<file path="config.mk">
export PLATFORM = asap7
export DESIGN_NAME = mux_rr_arbiter
export DESIGN_NICKNAME = d
export VERILOG_FILES = /design/src/rtl/mux_arb_pkg.sv /design/src/rtl/rr_prio4.sv /design/src/rtl/mux_rr_arbiter.sv
export SDC_FILE = /design/constraint.sdc
export NUM_CORES = 1
export LEC_CHECK = 0
export CORE_MARGIN = 0.75
export CORE_UTILIZATION = 55
export CORNER = TC
export CTS_CLUSTER_DIAMETER = 15
export DETAILED_ROUTE_END_ITERATION = 8
export DONT_BUFFER_PORTS = 1
export PLACE_DENSITY = 0.87
export SYNTH_ARGS = -nofsm -noshare
export SYNTH_HDL_FRONTEND = slang
export SYNTH_SLANG_ARGS = --single-unit
</file>
<file path="constraint.sdc">
# times in ps, capacitances in fF
create_clock -name clk -period 250 [get_ports clk]
set_input_delay 12.5 -clock clk [delete_from_list [all_inputs] [get_ports clk]]
set_output_delay 12.5 -clock clk [all_outputs]
set_load 5 [all_outputs]
</file>
<file path="src/rtl/mux_arb_pkg.sv">
// Shared types and constants for the round-robin mux arbiter.
package mux_arb_pkg;

  localparam int unsigned NUM_REQ = 4;
  localparam int unsigned SEL_W   = 2;
  localparam int unsigned CNT_W   = 8;

  typedef enum logic {
    IDLE = 1'b0,
    BUSY = 1'b1
  } state_t;

  function automatic logic [NUM_REQ-1:0] onehot(input logic [SEL_W-1:0] s);
    return NUM_REQ'(1) << s;
  endfunction

endpackage

</file>
<file path="src/rtl/rr_prio4.sv">
// Rotating-priority picker: first requester at or above ptr, wrapping modulo 4.
module rr_prio4
  import mux_arb_pkg::*;
(
  input  logic [NUM_REQ-1:0] req,
  input  logic [SEL_W-1:0]   ptr,
  output logic [SEL_W-1:0]   winner,
  output logic               any_req
);

  logic [SEL_W-1:0] idx;

  // Scan from the farthest offset down so the nearest-to-ptr request wins last.
  always_comb begin
    winner  = ptr;
    any_req = 1'b0;
    idx     = '0;
    for (int i = int'(NUM_REQ) - 1; i >= 0; i--) begin
      idx = ptr + SEL_W'(i);
      if (req[idx]) begin
        winner  = idx;
        any_req = 1'b1;
      end
    end
  end

endmodule

</file>
<file path="src/rtl/mux_rr_arbiter.sv">
// Round-robin arbiter owning a registered 4:1 data mux, with a bounded burst per grant.
module mux_rr_arbiter
  import mux_arb_pkg::*;
#(
  parameter int unsigned DATA_W    = 32,
  parameter int unsigned MAX_BURST = 8
) (
  input  logic               clk,
  input  logic               rst_n,
  input  logic [NUM_REQ-1:0] req,
  input  logic [NUM_REQ-1:0] last,
  input  logic [DATA_W-1:0]  in_data0,
  input  logic [DATA_W-1:0]  in_data1,
  input  logic [DATA_W-1:0]  in_data2,
  input  logic [DATA_W-1:0]  in_data3,
  output logic [NUM_REQ-1:0] gnt,
  output logic [SEL_W-1:0]   sel,
  output logic [DATA_W-1:0]  out_data,
  output logic               out_valid
);

  state_t             state, state_nxt;
  logic [SEL_W-1:0]   ptr, ptr_nxt;
  logic [CNT_W-1:0]   cnt, cnt_nxt, cnt_inc;
  logic [NUM_REQ-1:0] gnt_nxt;
  logic [SEL_W-1:0]   sel_nxt;
  logic [DATA_W-1:0]  out_data_nxt, owner_data;
  logic               out_valid_nxt;
  logic [SEL_W-1:0]   winner;
  logic               any_req;
  logic               beat, release_now;

  rr_prio4 u_prio (
    .req     (req),
    .ptr     (ptr),
    .winner  (winner),
    .any_req (any_req)
  );

  always_comb begin
    unique case (sel)
      2'd0:    owner_data = in_data0;
      2'd1:    owner_data = in_data1;
      2'd2:    owner_data = in_data2;
      default: owner_data = in_data3;
    endcase
  end

  // Abandon (no beat), owner's last, or hitting the burst cap all release exactly once.
  always_comb begin
    cnt_inc     = cnt + CNT_W'(1);
    beat        = req[sel];
    release_now = !beat || last[sel] || (cnt_inc == CNT_W'(MAX_BURST));
  end

  always_comb begin
    state_nxt     = state;
    ptr_nxt       = ptr;
    cnt_nxt       = cnt;
    gnt_nxt       = gnt;
    sel_nxt       = sel;
    out_data_nxt  = out_data;
    out_valid_nxt = 1'b0;
    unique case (state)
      IDLE: begin
        gnt_nxt = '0;
        if (any_req) begin
          state_nxt = BUSY;
          gnt_nxt   = onehot(winner);
          sel_nxt   = winner;
          cnt_nxt   = '0;
        end
      end
      BUSY: begin
        if (beat) begin
          out_data_nxt  = owner_data;
          out_valid_nxt = 1'b1;
          cnt_nxt       = cnt_inc;
        end
        if (release_now) begin
          state_nxt = IDLE;
          gnt_nxt   = '0;
          ptr_nxt   = sel + SEL_W'(1);
          cnt_nxt   = '0;
        end
      end
      default: state_nxt = IDLE;
    endcase
  end

  always_ff @(posedge clk or negedge rst_n) begin
    if (!rst_n) begin
      state     <= IDLE;
      ptr       <= '0;
      cnt       <= '0;
      gnt       <= '0;
      sel       <= '0;
      out_data  <= '0;
      out_valid <= 1'b0;
    end else begin
      state     <= state_nxt;
      ptr       <= ptr_nxt;
      cnt       <= cnt_nxt;
      gnt       <= gnt_nxt;
      sel       <= sel_nxt;
      out_data  <= out_data_nxt;
      out_valid <= out_valid_nxt;
    end
  end

endmodule

</file>
Word level (Yosys, flattened, before mapping)

Index checks and enable logic that the tools add are counted.

Register bits after elaboration: 50
Input bits: 138
Output and inout bits: 39
Logic and storage cells: 66

$add $sub $neg: 5
Magnitude comparators: 5
Equal/unequal tests: 6
Shift-type cells: 1
Mux-type cells: 33
Bitwise logic cells: 1
Reductions and logical operators: 8

Operator list:

| operator            | number |
|---|---|
| $pmux 32 s3         | 1 |
| $mux 8              | 3 |
| $pmux 8 s2          | 1 |
| $lt 2x3->1 const B  | 5 |
| $mux 1              | 14 |
| $bmux 1 s2          | 6 |
| $add 8x1->8 const B | 1 |
| $eq 8x4->1 const B  | 1 |
| $mux 2              | 4 |
| $mux 4              | 2 |
| $pmux 4 s2          | 1 |
| $reduce_and 2->1    | 4 |
| $add 2x1->2 const B | 2 |
| $add 2x2->2 const B | 2 |
| $shl 1x2->4 const A | 1 |
| $ne 3x1->1 const B  | 1 |
| $eq 2x1->1 const B  | 1 |
| $eq 2x2->1 const B  | 1 |
| $logic_not 2->1     | 1 |
| $logic_or 1x1->1    | 2 |
| $ne 2x1->1 const B  | 1 |
| $ne 2x2->1 const B  | 1 |
| $pmux 1 s2          | 1 |
| $logic_not 1->1     | 1 |
| $not 1->1           | 1 |

Longest topological paths before layout

Gate-level depths: netlist (run 1).

Depth in word-level cells: 10
Gate-level depth with buffers: 8
Mapped depth without buffers: 6

Modules after synthesis

From an unflattened synthesis (run 1), not the netlist that was laid out.

Cells, all modules: 468
Area, all modules: 54.296 um2

By module, submodules not included:

| module         | instances | cells an instance | area an instance (um2) | seq. area each (um2) |
|---|---|---|---|---|
| mux_rr_arbiter | 1         | 450               | 52.473                 | 18.954 |
| rr_prio4       | 1         | 18                | 1.822                  | 0.000 |

Worst setup path after synthesis (run 1)

OpenSTA, ideal clock, no wires.

Path kind: register to register
From: reg sel[1]
To: reg out_data[10]
Setup time: 18.9 ps
Arrival time: 258.3 ps
Data required time: 231.1 ps
Setup slack: -27.2 ps
Cell stages (with the launch flop): 9
Path buffers: 2
Period minus slack after synthesis: 277.2 ps
Cells stage by stage: DFFASRHQNx1 -> BUFx6f -> NAND2x1 -> OA211x2 -> OR3x2 -> INVx4 -> BUFx6f -> OA211x2 -> AO21x2

Word-level cells in the longest chain between the ends: 3
Elaborated cells on any way between the ends: 7
Those cells by class: 2 x eq/ne; 3 x mux; 2 x reduce/logical

Ends and longest elaborated chain:

| what                         | RTL line              | text |
|---|---|---|
| from (decl)                  | mux_rr_arbiter.sv:17  | `output logic [SEL_W-1:0] sel,` |
| from (signal assigned)       | mux_rr_arbiter.sv:105 | `sel <= sel_nxt;` |
| $bmux 1 s2                   | mux_rr_arbiter.sv:52  | `beat = req[sel];` |
| $mux 1 (not written as such) | mux_rr_arbiter.sv:52  |  |
| $reduce_and 2->1 (no line)   | --                    |  |
| to (signal assigned)         | mux_rr_arbiter.sv:106 | `out_data <= out_data_nxt;` |
| to (decl)                    | mux_rr_arbiter.sv:18  | `output logic [DATA_W-1:0] out_data,` |

Parallel ways exist; a longest one is shown, timed or not. The select of a mux whose other input is x is not followed.
A chain may end at the register's enable or synchronous reset.

Worst setup path in the final report (run 1)

From: reg sel[1]
To: reg out_data[15]

Same word-level chain as after synthesis.

==> out/metrics.csv, run 1 <==
metric;value;unit
critical path capture point type;flop;
width of the die;11.2;um
largest net degree at the start of global routing;51;
Post-DRT Antenna Nets;0;
vias in the first global route;4090;
Top FF cell, synth;DFFASRHQNx1;
Place WS;-38.1;ps
final WL;1180;um
# diodes;0;
Reg2Reg Depth;8;
share of cells above drive strength 1;49.4;%
Final Wtd Congestion;0.573;
register bit total from synthesis;50;
Worst Path Required;289;ps
Area Overhead vs Synth;17.1;%
Critical Path AT;332;ps
Worst slew margin;31.8;%
skew final;5.71;ps
chip height;11.2;um
outcome;finished, violations left;
I/O Buffers;0;
Tcrit/Tclk final;117;%
io pins;177;
final core area utilization;66.4;%
startpoint types;flop;
Detail Placement HPWL;827;um
worst vdd ir;0.00766;V
final global-route overflow total;0;
hold path startpoint;req[1];
dpl cells;536;
R2R Path Start;sel[1]$_DFFE_PN0P_;
R2R Setup Slk;-42;ps
failing checks;negative setup slack;
Power Dens Cells;29100;mW/mm^2
Core Area;91.3;um^2
RSZ-0062 raised after global routing;true;
Clock Path Buffers;2;
Syn Area/Cell;0.123;um^2
Slew @ Worst Pin;218;ps
cts bufs inserted;5;
Synthesis Warnings;1;
drt wl/cell;2.00;um
Layout Nets;656;
top cell type's share of synthesized area;36.6;%
Initial DRC Count;100;
die footprint;126;um^2
reg-to-reg endpoint;out_data[15]$_DFFE_PN0P_;
hold endpoint;gnt[1]$_DFFE_PN0P_;
drt first pass iters;4;
post-synthesis sequential area ratio;36.6;%
worst-path fanout max;11;
Leak;45.5;nW
Max Fclk;3420;MHz
Setup violations, final;47;
DRC viols;0;
leading area contributor after synthesis;DFFASRHQNx1;
CTS root buf;BUFx2;
shortest period the worst path allows;292;ps
routed vias;4152;
post-DR vias/cell;7.06;
H-tree depth;2;
Placed Area;55.8;um^2
GRT Resource Usage Total;11.0;%
Initial Utilization;56.7;%
Async SR Flop Fraction;100;%
CTS tree;done;
global-route wire length before repair;1790;um
final worst setup slack;-42.2;ps
Mapped Cells;421;
clock sinks;50;
FP Rows;35;
area of the mapped netlist;51.8;um^2
final hold vios;0;
Hold Path Depth;3;
Yosys cell types;30;
Tot Pwr;1.76;mW
Worst-Skew Late Latency;56;ps
fin. max-slew vios;0;
Worst Setup Path Type;flop to flop;
max-cap violation count;0;
Clock Pin Slew Worst Setup and Hold Paths;44;ps
top post-synthesis cells by area;DFFASRHQNx1 (37%), AO21x1 (12%), AND2x2 (12%);
Final Instance Count excl. Fillers;588;
fin area;60.6;um^2
Hold Crit Class;input pin to flop;
per-layer routing:
layer / part of all wire, % / wire [um] / track usage (%) / vias to the layer above
M1: - / - / - / 1556
M2: 30 / 355 / 21.4 / 2116
M3: 48 / 568 / 23.7 / 386
M4: 16 / 183 / 4.84 / 94
M5: 5.9 / 70 / 3.68 / 0
M6: 0 / 0 / 0 / 0
M7: 0 / 0 / 0 / -
cells in the final DEF, fill, tap and decap left out, types with 3 or more instances in the layout:
master and count:
XOR2x2 3, INVx1 48, AO21x1 71, DFFASRHQNx1 50, NOR2x1 3, AO32x1 5
AND2x2 68, OR3x1 8, AOI21x1 4, TIEHIx1 50, BUFx4f 3, AND3x1 6
NAND2x1 8, AO21x2 31, BUFx12f 4, BUFx6f 3, BUFx3 19, BUFx2 43
OA211x2 37, OR2x2 33
state kept, by name, summed over array words and instances, names as in the netlist:
name	count
cnt	8
gnt	4
out_data	32
out_valid	1
ptr	2
sel	2
state	1
synth_stat cells (all sizes together), types with 2 or more instances:
cell	n
AND2	69
AND3	6
AO21	102
AO221	2
AO32	5
AOI21	4
AOI211	2
BUF	29
DFFASRHQN	50
INV	51
NAND2	8
NOR2	3
OA211	37
OAI21	2
OR2	33
OR3	9
OR4	2
XOR2	3
what timing repair did:
| action | 4_1_cts | 5_1_grt |
|---|---|---|
| gates resized for setup | 10 | 6 |
| setup endpoints to repair | 48 | 49 |
| hold buffers | 30 | 8 |
| setup buffers | 5 | 0 |
| cloned | 1 | 1 |
| hold endpoints to repair | 79 | 8 |
| pin swaps | 11 | 4 |
worst max-delay path, stage by stage (launching register included):
cell,delay (ps)
DFFASRHQNx1,73
BUFx3,25
NAND2x1,9
OA211x2,37
OR3x2,51
INVx6,15
BUFx12f,19
OA211x2,27
AO21x2,17
kinds of logic after synthesis:
kind of cell           count (synthesis)  synth area share [%]
AO/OA/AOI/OAI                        156                  30.6
AND/OR/NAND/NOR                      131                  22.3
buffers and inverters                 80                  9.52
flip-flops                            50                  36.6
XOR/XNOR                               3                 0.929
other                                  1                0.0845
worst max-delay path by stage:
stage                       startpoint                       end  cells past startpoint
floorplan           sel[1]$_DFFE_PN0P_  out_data[10]$_DFFE_PN0P_                      8
detailed placement  sel[1]$_DFFE_PN0P_        cnt[2]$_DFFE_PN0P_                      6
global placement    sel[1]$_DFFE_PN0P_        cnt[4]$_DFFE_PN0P_                      6
CTS                 sel[1]$_DFFE_PN0P_  out_data[18]$_DFFE_PN0P_                      8
global route        sel[1]$_DFFE_PN0P_  out_data[18]$_DFFE_PN0P_                      8
finish              sel[1]$_DFFE_PN0P_  out_data[15]$_DFFE_PN0P_                      8
stage by stage:
stage / hold WS, ps / TNS (ps)
2_1_floorplan: -8.66 / -1017
3_3_place_gp: -7.68 / -996
3_5_place_dp: -7.77 / -1167
4_1_cts: 0.0688 / -1441
5_1_grt: 0.371 / -1883
6_report: 1.84 / -1676
cell type report:
class,count,area (um^2)
Multi-Input combinational cell,290,27.9
Fill cell,466,30.7
Clock inverter,1,0.0729
Clock buffer,6,0.539
Tie cell,50,2.19
Sequential cell,50,19.0
Tap cell,70,2.04
Timing Repair Buffer,69,6.47
Timing Repair inverter,1,0.0875
Inverter,51,2.35
where the power goes:
| part | leakage, nW | switching (mW) | total, mW | internal (mW) |
|---|---|---|---|---|
| clock | 0.657 | 0.0707 | 0.106 | 0.0357 |
| combinational | 36.6 | 0.642 | 1.25 | 0.610 |
| sequential | 8.27 | 0.0402 | 0.406 | 0.366 |
Note: power is estimated with default switching activity, not from simulation.
==> run 2: changes to the inputs <==
--- a/config.mk
+++ b/config.mk
@@ -5,13 +5,15 @@
 export SDC_FILE = /design/constraint.sdc
 export NUM_CORES = 1
 export LEC_CHECK = 0
+export CAP_MARGIN = 25
 export CORE_MARGIN = 0.75
 export CORE_UTILIZATION = 55
 export CORNER = TC
 export CTS_CLUSTER_DIAMETER = 15
 export DETAILED_ROUTE_END_ITERATION = 8
 export DONT_BUFFER_PORTS = 1
-export PLACE_DENSITY = 0.87
+export PLACE_DENSITY = 0.84
 export SYNTH_ARGS = -nofsm -noshare
 export SYNTH_HDL_FRONTEND = slang
 export SYNTH_SLANG_ARGS = --single-unit
+export TNS_END_PERCENT = 30
==> constraint.sdc (replaced) <==
# times in ps, capacitances in fF
create_clock -name clk -period 320 [get_ports clk]
set_input_delay 16 -clock clk [delete_from_list [all_inputs] [get_ports clk]]
set_output_delay 16 -clock clk [all_outputs]
set_load 5 [all_outputs]
==> run 2 against run 1 <==
The run now ends clean. Sequential power decreased by 21%. Global-route usage decreased by 0.45 points. Die area unchanged. Clock skew increased by 2.0 ps. Largest cell class unchanged. Largest power group unchanged.
==> out/metrics.csv, run 2 (same netlist as run 1, synthesis figures left out) <==
metric;value;unit
outcome;finished clean;
Critical Path AT;337;ps
TNS Setup;0;ps
Initial DRC Count;109;
Switching Share;43.5;%
Initial Utilization;56.7;%
FP Rows;35;
startpoint types;flop;
H-tree depth;2;
Leak;40.6;nW
final WL;1100;um
Psw;564;uW
critical path capture point type;flop;
Setup violations, final;0;
commonest non-fill, non-tap cell in the layout;AO21x1;
final global-route overflow total;0;
global-route wire length before repair;1720;um
largest net degree at the start of global routing;51;
post-DR vias/cell;7.10;
WL M3;496;um
Worst Setup Path Type;flop to flop;
internal power;734;uW
Slew @ Worst Pin;222;ps
drt wl/cell;1.97;um
shortest period the worst path allows;295;ps
Fillers;494;
Tot Pwr;1.30;mW
final hold vios;0;
Sequential Power Share;24.6;%
Max Fclk;3390;MHz
Largest Register;out_data;
drt first pass iters;2;
hold slack;2.86;ps
final core area utilization;62.8;%
Combinational Power Share;69.2;%
share of cells above drive strength 1;45.8;%
Final Wtd Congestion;0.573;
fin area;57.3;um^2
I/O Buffers;0;
Clock Path Buffers;2;
io pins;177;
max-cap violation count;0;
Largest regs;out_data (32), cnt (8), gnt (4);
Clk pwr share;6.2;%
routed vias;3939;
vias in the first global route;3936;
Power Dens Cells;22700;mW/mm^2
Worst-Skew Late Latency;58;ps
CTS root buf;BUFx2;
hold path startpoint;in_data2[3];
RSZ-0062 raised after global routing;false;
max reg flops;32;
Clock Pin Slew Worst Setup and Hold Paths;45;ps
Top Metal Used;M5;
skew final;7.69;ps
Critical Path Source;sel[1]$_DFFE_PN0P_;
clock sinks;50;
fin. max-slew vios;0;
die footprint;126;um^2
Layout Nets;622;
cts bufs inserted;5;
# diodes;0;
Placed Area;54.8;um^2
Core Area;91.3;um^2
Post-DRT Antenna Nets;0;
Resize count post-CTS;0;
chip height;11.2;um
M2 wire length;350;um
routed length on M4;178;um
Detail Placement HPWL;836;um
CTS tree;done;
Tcrit/Tclk final;92.2;%
most frequent cells in the layout;AO21x1 (72), AND2x2 (69), DFFASRHQNx1 (50), TIEHIx1 (50), INVx1 (48);
Worst slew margin;30.6;%
Area Overhead vs Synth;10.7;%
GRT Resource Usage Total;10.6;%
worst vdd ir;0.00694;V
DRC viols;0;
Worst Path Required;362;ps
Hold Crit Class;input pin to flop;
worst-path fanout max;36;
R2R Path Start;sel[1]$_DFFE_PN0P_;
width of the die;11.2;um
run 2: cell types whose count changed in the layout (fill, tap and decap cells not counted), moves of 2 or more:
cell / previous run / this run
BUFx3: 19 / 6
BUFx2: 43 / 31
BUFx12f: 4 / 0
BUFx4f: 3 / 0
BUFx4: 2 / 0
run 2: timing repair:
item	CTS	global route
hold endpoints to repair	58	16
endpoints found under the setup margin	0	5
hold buffers	9	16
setup buffers	0	1
run 2: metal layers:
layer  track usage [%]  vias to the layer above
M3                20.7                      325
M2                21.6                     2036
M4                5.59                       89
M1                   -                     1489
M5                4.09                        0
M6                   0                        0
M7                   0                        -
run 2: area by class of cell:
type	instances	area, um^2	share of cell area, %
Clock inverter	2	0.160	0.280
Clock buffer	6	0.437	0.763
Tap cell	70	2.04	3.56
Timing Repair Buffer	36	3.37	5.87
Sequential cell	50	19.0	33.1
Multi-Input combinational cell	290	27.9	48.6
Tie cell	50	2.19	3.81
Inverter	51	2.32	4.04
run 2: per-stage QoR:
step	std cells	setup slack, ps
3_5_place_dp	521	14.2
2_1_floorplan	470	42.8
3_3_place_gp	521	20.7
5_1_grt	555	16.3
4_1_cts	538	8.14
6_report	555	24.9
run 2: critical path, stage by stage, from the launching register on:
cell and delay, ps:
DFFASRHQNx1 67, BUFx6f 25, NAND2x1 10, OA211x2 38
OR3x2 42, INVx4 29, AO21x2 37, AND3x1 28
run 2: final timing paths:
kind | endpoint | slack [ps] | cells past startpoint
max | cnt[5]$_DFFE_PN0P_ | 25 | 7
min | out_data[3]$_DFFE_PN0P_ | 3 | 3
max reg2reg | cnt[5]$_DFFE_PN0P_ | 25 | 7
min reg2reg | ptr[1]$_DFFE_PN0P_ | 69 | 1
max in group asynchronous | gnt[2]$_DFFE_PN0P_ | 261 | 2
min in group asynchronous | out_data[9]$_DFFE_PN0P_ | 11 | 2
run 2: power groups by stage:
stage | clock [mW] | sequential (mW) | combinational [mW]
global route | 0.0869 | 0.324 | 0.940
detailed placement | 0 | 0.332 | 0.879
finish | 0.0808 | 0.320 | 0.898
global placement | 0 | 0.329 | 0.867
floorplan | 0 | 0.320 | 0.846
CTS | 0.0825 | 0.325 | 0.886
==> run 3: changes to the inputs <==
--- a/config.mk
+++ b/config.mk
@@ -12,6 +12,7 @@
 export CTS_CLUSTER_DIAMETER = 15
 export DETAILED_ROUTE_END_ITERATION = 8
 export DONT_BUFFER_PORTS = 1
+export GPL_TIMING_DRIVEN = 0
 export PLACE_DENSITY = 0.84
 export SYNTH_ARGS = -nofsm -noshare
 export SYNTH_HDL_FRONTEND = slang
==> run 3 against run 2 <==
The run now ends with negative hold slack unresolved. Global-route usage increased by 1.1 points. Sequential power is essentially flat. Clock-buffer cell count decreased by 1. Largest cell class unchanged.
==> out/metrics.csv, run 3 (same netlist as run 1, synthesis figures left out) <==
metric;value;unit
final worst setup slack;20.1;ps
Tcrit/Tclk final;93.7;%
Final Wtd Congestion;0.598;
critical path capture point type;flop;
width of the die;11.2;um
Tot Pwr;1.37;mW
FP Rows;35;
area occupied by multi-input gates;27.9;um^2
Clock Path Buffers;2;
Max Fclk;3330;MHz
Largest Register;out_data;
max reg flops;32;
Worst path slowest cell;DFFASRHQNx1;
Setup violations, final;0;
RSZ-0062 raised after global routing;false;
shortest period the worst path allows;300;ps
share of cells above drive strength 1;49.7;%
die footprint;126;um^2
slowest stage delay, CP;69;ps
drt first pass iters;4;
Layout Nets;660;
Worst Path Required;366;ps
routed vias;4174;
TNS Setup;0;ps
cts bufs inserted;5;
Worst Setup Path Type;flop to flop;
max-cap violation count;0;
Initial DRC Count;94;
largest net degree at the start of global routing;51;
outcome;finished, violations left;
final global-route overflow total;0;
global-route wire length before repair;1870;um
R2R Path Start;sel[0]$_DFFE_PN0P_;
GRT Resource Usage Total;11.7;%
most frequent cells in the layout;AO21x1 (72), BUFx2 (70), AND2x2 (69);
Reg2Reg Depth;8;
crit-path cells;BUFx6f > INVx3 > OA211x2 > OR3x2 > INVx4 > BUFx6f > OA211x2 > AO21x2;
io pins;177;
failing checks;negative hold slack;
commonest non-fill, non-tap cell in the layout;AO21x1;
Leak;43.4;nW
final hold vios;4;
Core Area;91.3;um^2
fin. max-slew vios;0;
hold slack;-2.98;ps
DRC viols;0;
Detail Placement HPWL;921;um
Clock Pin Slew Worst Setup and Hold Paths;54;ps
sequential cell area;19.0;um^2
drt wl/cell;2.03;um
startpoint types;flop;
skew final;6.39;ps
Slew @ Worst Pin;234;ps
Fillers;480;
# diodes;0;
Hold Crit Class;input pin to asynchronous set/reset pin;
Power Dens Cells;22800;mW/mm^2
final WL;1200;um
vias in the first global route;4190;
CTS root buf;BUFx2;
Area Overhead vs Synth;16.4;%
Initial Utilization;56.7;%
Worst-Skew Late Latency;60;ps
CTS tree;done;
Resize count post-CTS;0;
reg-to-reg endpoint;out_data[7]$_DFFE_PN0P_;
H-tree depth;2;
post-DR vias/cell;7.04;
Largest regs;out_data (32), cnt (8), gnt (4);
R2R Setup Slk;20;ps
clock sinks;50;
worst vdd ir;0.00684;V
chip height;11.2;um
Critical Path AT;346;ps
Place WS;18.5;ps
worst-path fanout max;10;
I/O Buffers;0;
Worst slew margin;27.0;%
Post-DRT Antenna Nets;0;
-- run 3: cell types whose count changed in the layout (fill, tap and decap cells not counted), sizes merged --
cell / change
BUF: +37
CKINVDC: +1
-- run 3: what timing repair did --
| action | 4_1_cts | 5_1_grt |
|---|---|---|
| hold buffers | 41 | 1 |
| setup buffers | 0 | 3 |
| endpoints found under the setup margin | 0 | 23 |
| endpoints found under the hold margin | 89 | 1 |
-- run 3: final cells by class --
cell class | instances | share of cell area, %
Multi-Input combinational cell | 290 | 46.2
Buffer | 29 | 4.33
Tie cell | 50 | 3.63
Clock inverter | 3 | 0.919
Timing Repair Buffer | 45 | 5.61
Inverter | 51 | 3.85
Tap cell | 70 | 3.39
Clock buffer | 5 | 0.605
Sequential cell | 50 | 31.4
-- run 3: critical path: cells and delay by family, from the launching register on --
family	cells	cell delay, ps
compound gates	3	87
flops	1	69
simple gates	1	44
buf+inv	4	81
-- run 3: how the worst max path moves through the flow --
stage                       startpoint                        to  slack, ps  depth (start not counted)
CTS                 sel[0]$_DFFE_PN0P_  out_data[18]$_DFFE_PN0P_          7                          8
detailed placement  sel[0]$_DFFE_PN0P_  out_data[18]$_DFFE_PN0P_         18                          8
floorplan           sel[1]$_DFFE_PN0P_  out_data[10]$_DFFE_PN0P_         43                          8
global placement    sel[0]$_DFFE_PN0P_  out_data[18]$_DFFE_PN0P_         20                          8
finish              sel[0]$_DFFE_PN0P_   out_data[7]$_DFFE_PN0P_         20                          8
global route        sel[0]$_DFFE_PN0P_   out_data[7]$_DFFE_PN0P_         11                          8
-- run 3: layer usage --
metal	routed length, um	up-vias	part of all wire (%)	track usage [%]
M1	-	1565	-	-
M2	384	2139	32	23.7
M3	560	370	47	23.8
M4	184	96	15	5.46
M5	71	2	5.9	4.25
M6	0	2	0	0
M7	1	-	0.083	0
-- run 3: power by group --
part	internal, mW	switching, mW	total [mW]
registers	0.286	0.0311	0.317
logic	0.463	0.498	0.961
clock network	0.0235	0.0701	0.0936
total	0.772	0.599	1.37
-- run 3: metrics by stage --
stage | utilization (%) | hold slack (ps) | instance area, um^2 | cells
floorplan | - | -5.16 | 53.9 | 470
global placement | 61.3 | -4.27 | 56.0 | 540
detailed placement | 61.3 | -4.34 | 56.0 | 540
CTS | 65.6 | 0.246 | 59.9 | 589
global route | 66.0 | 0.265 | 60.3 | 593
finish | 66.0 | -2.98 | 60.3 | 593
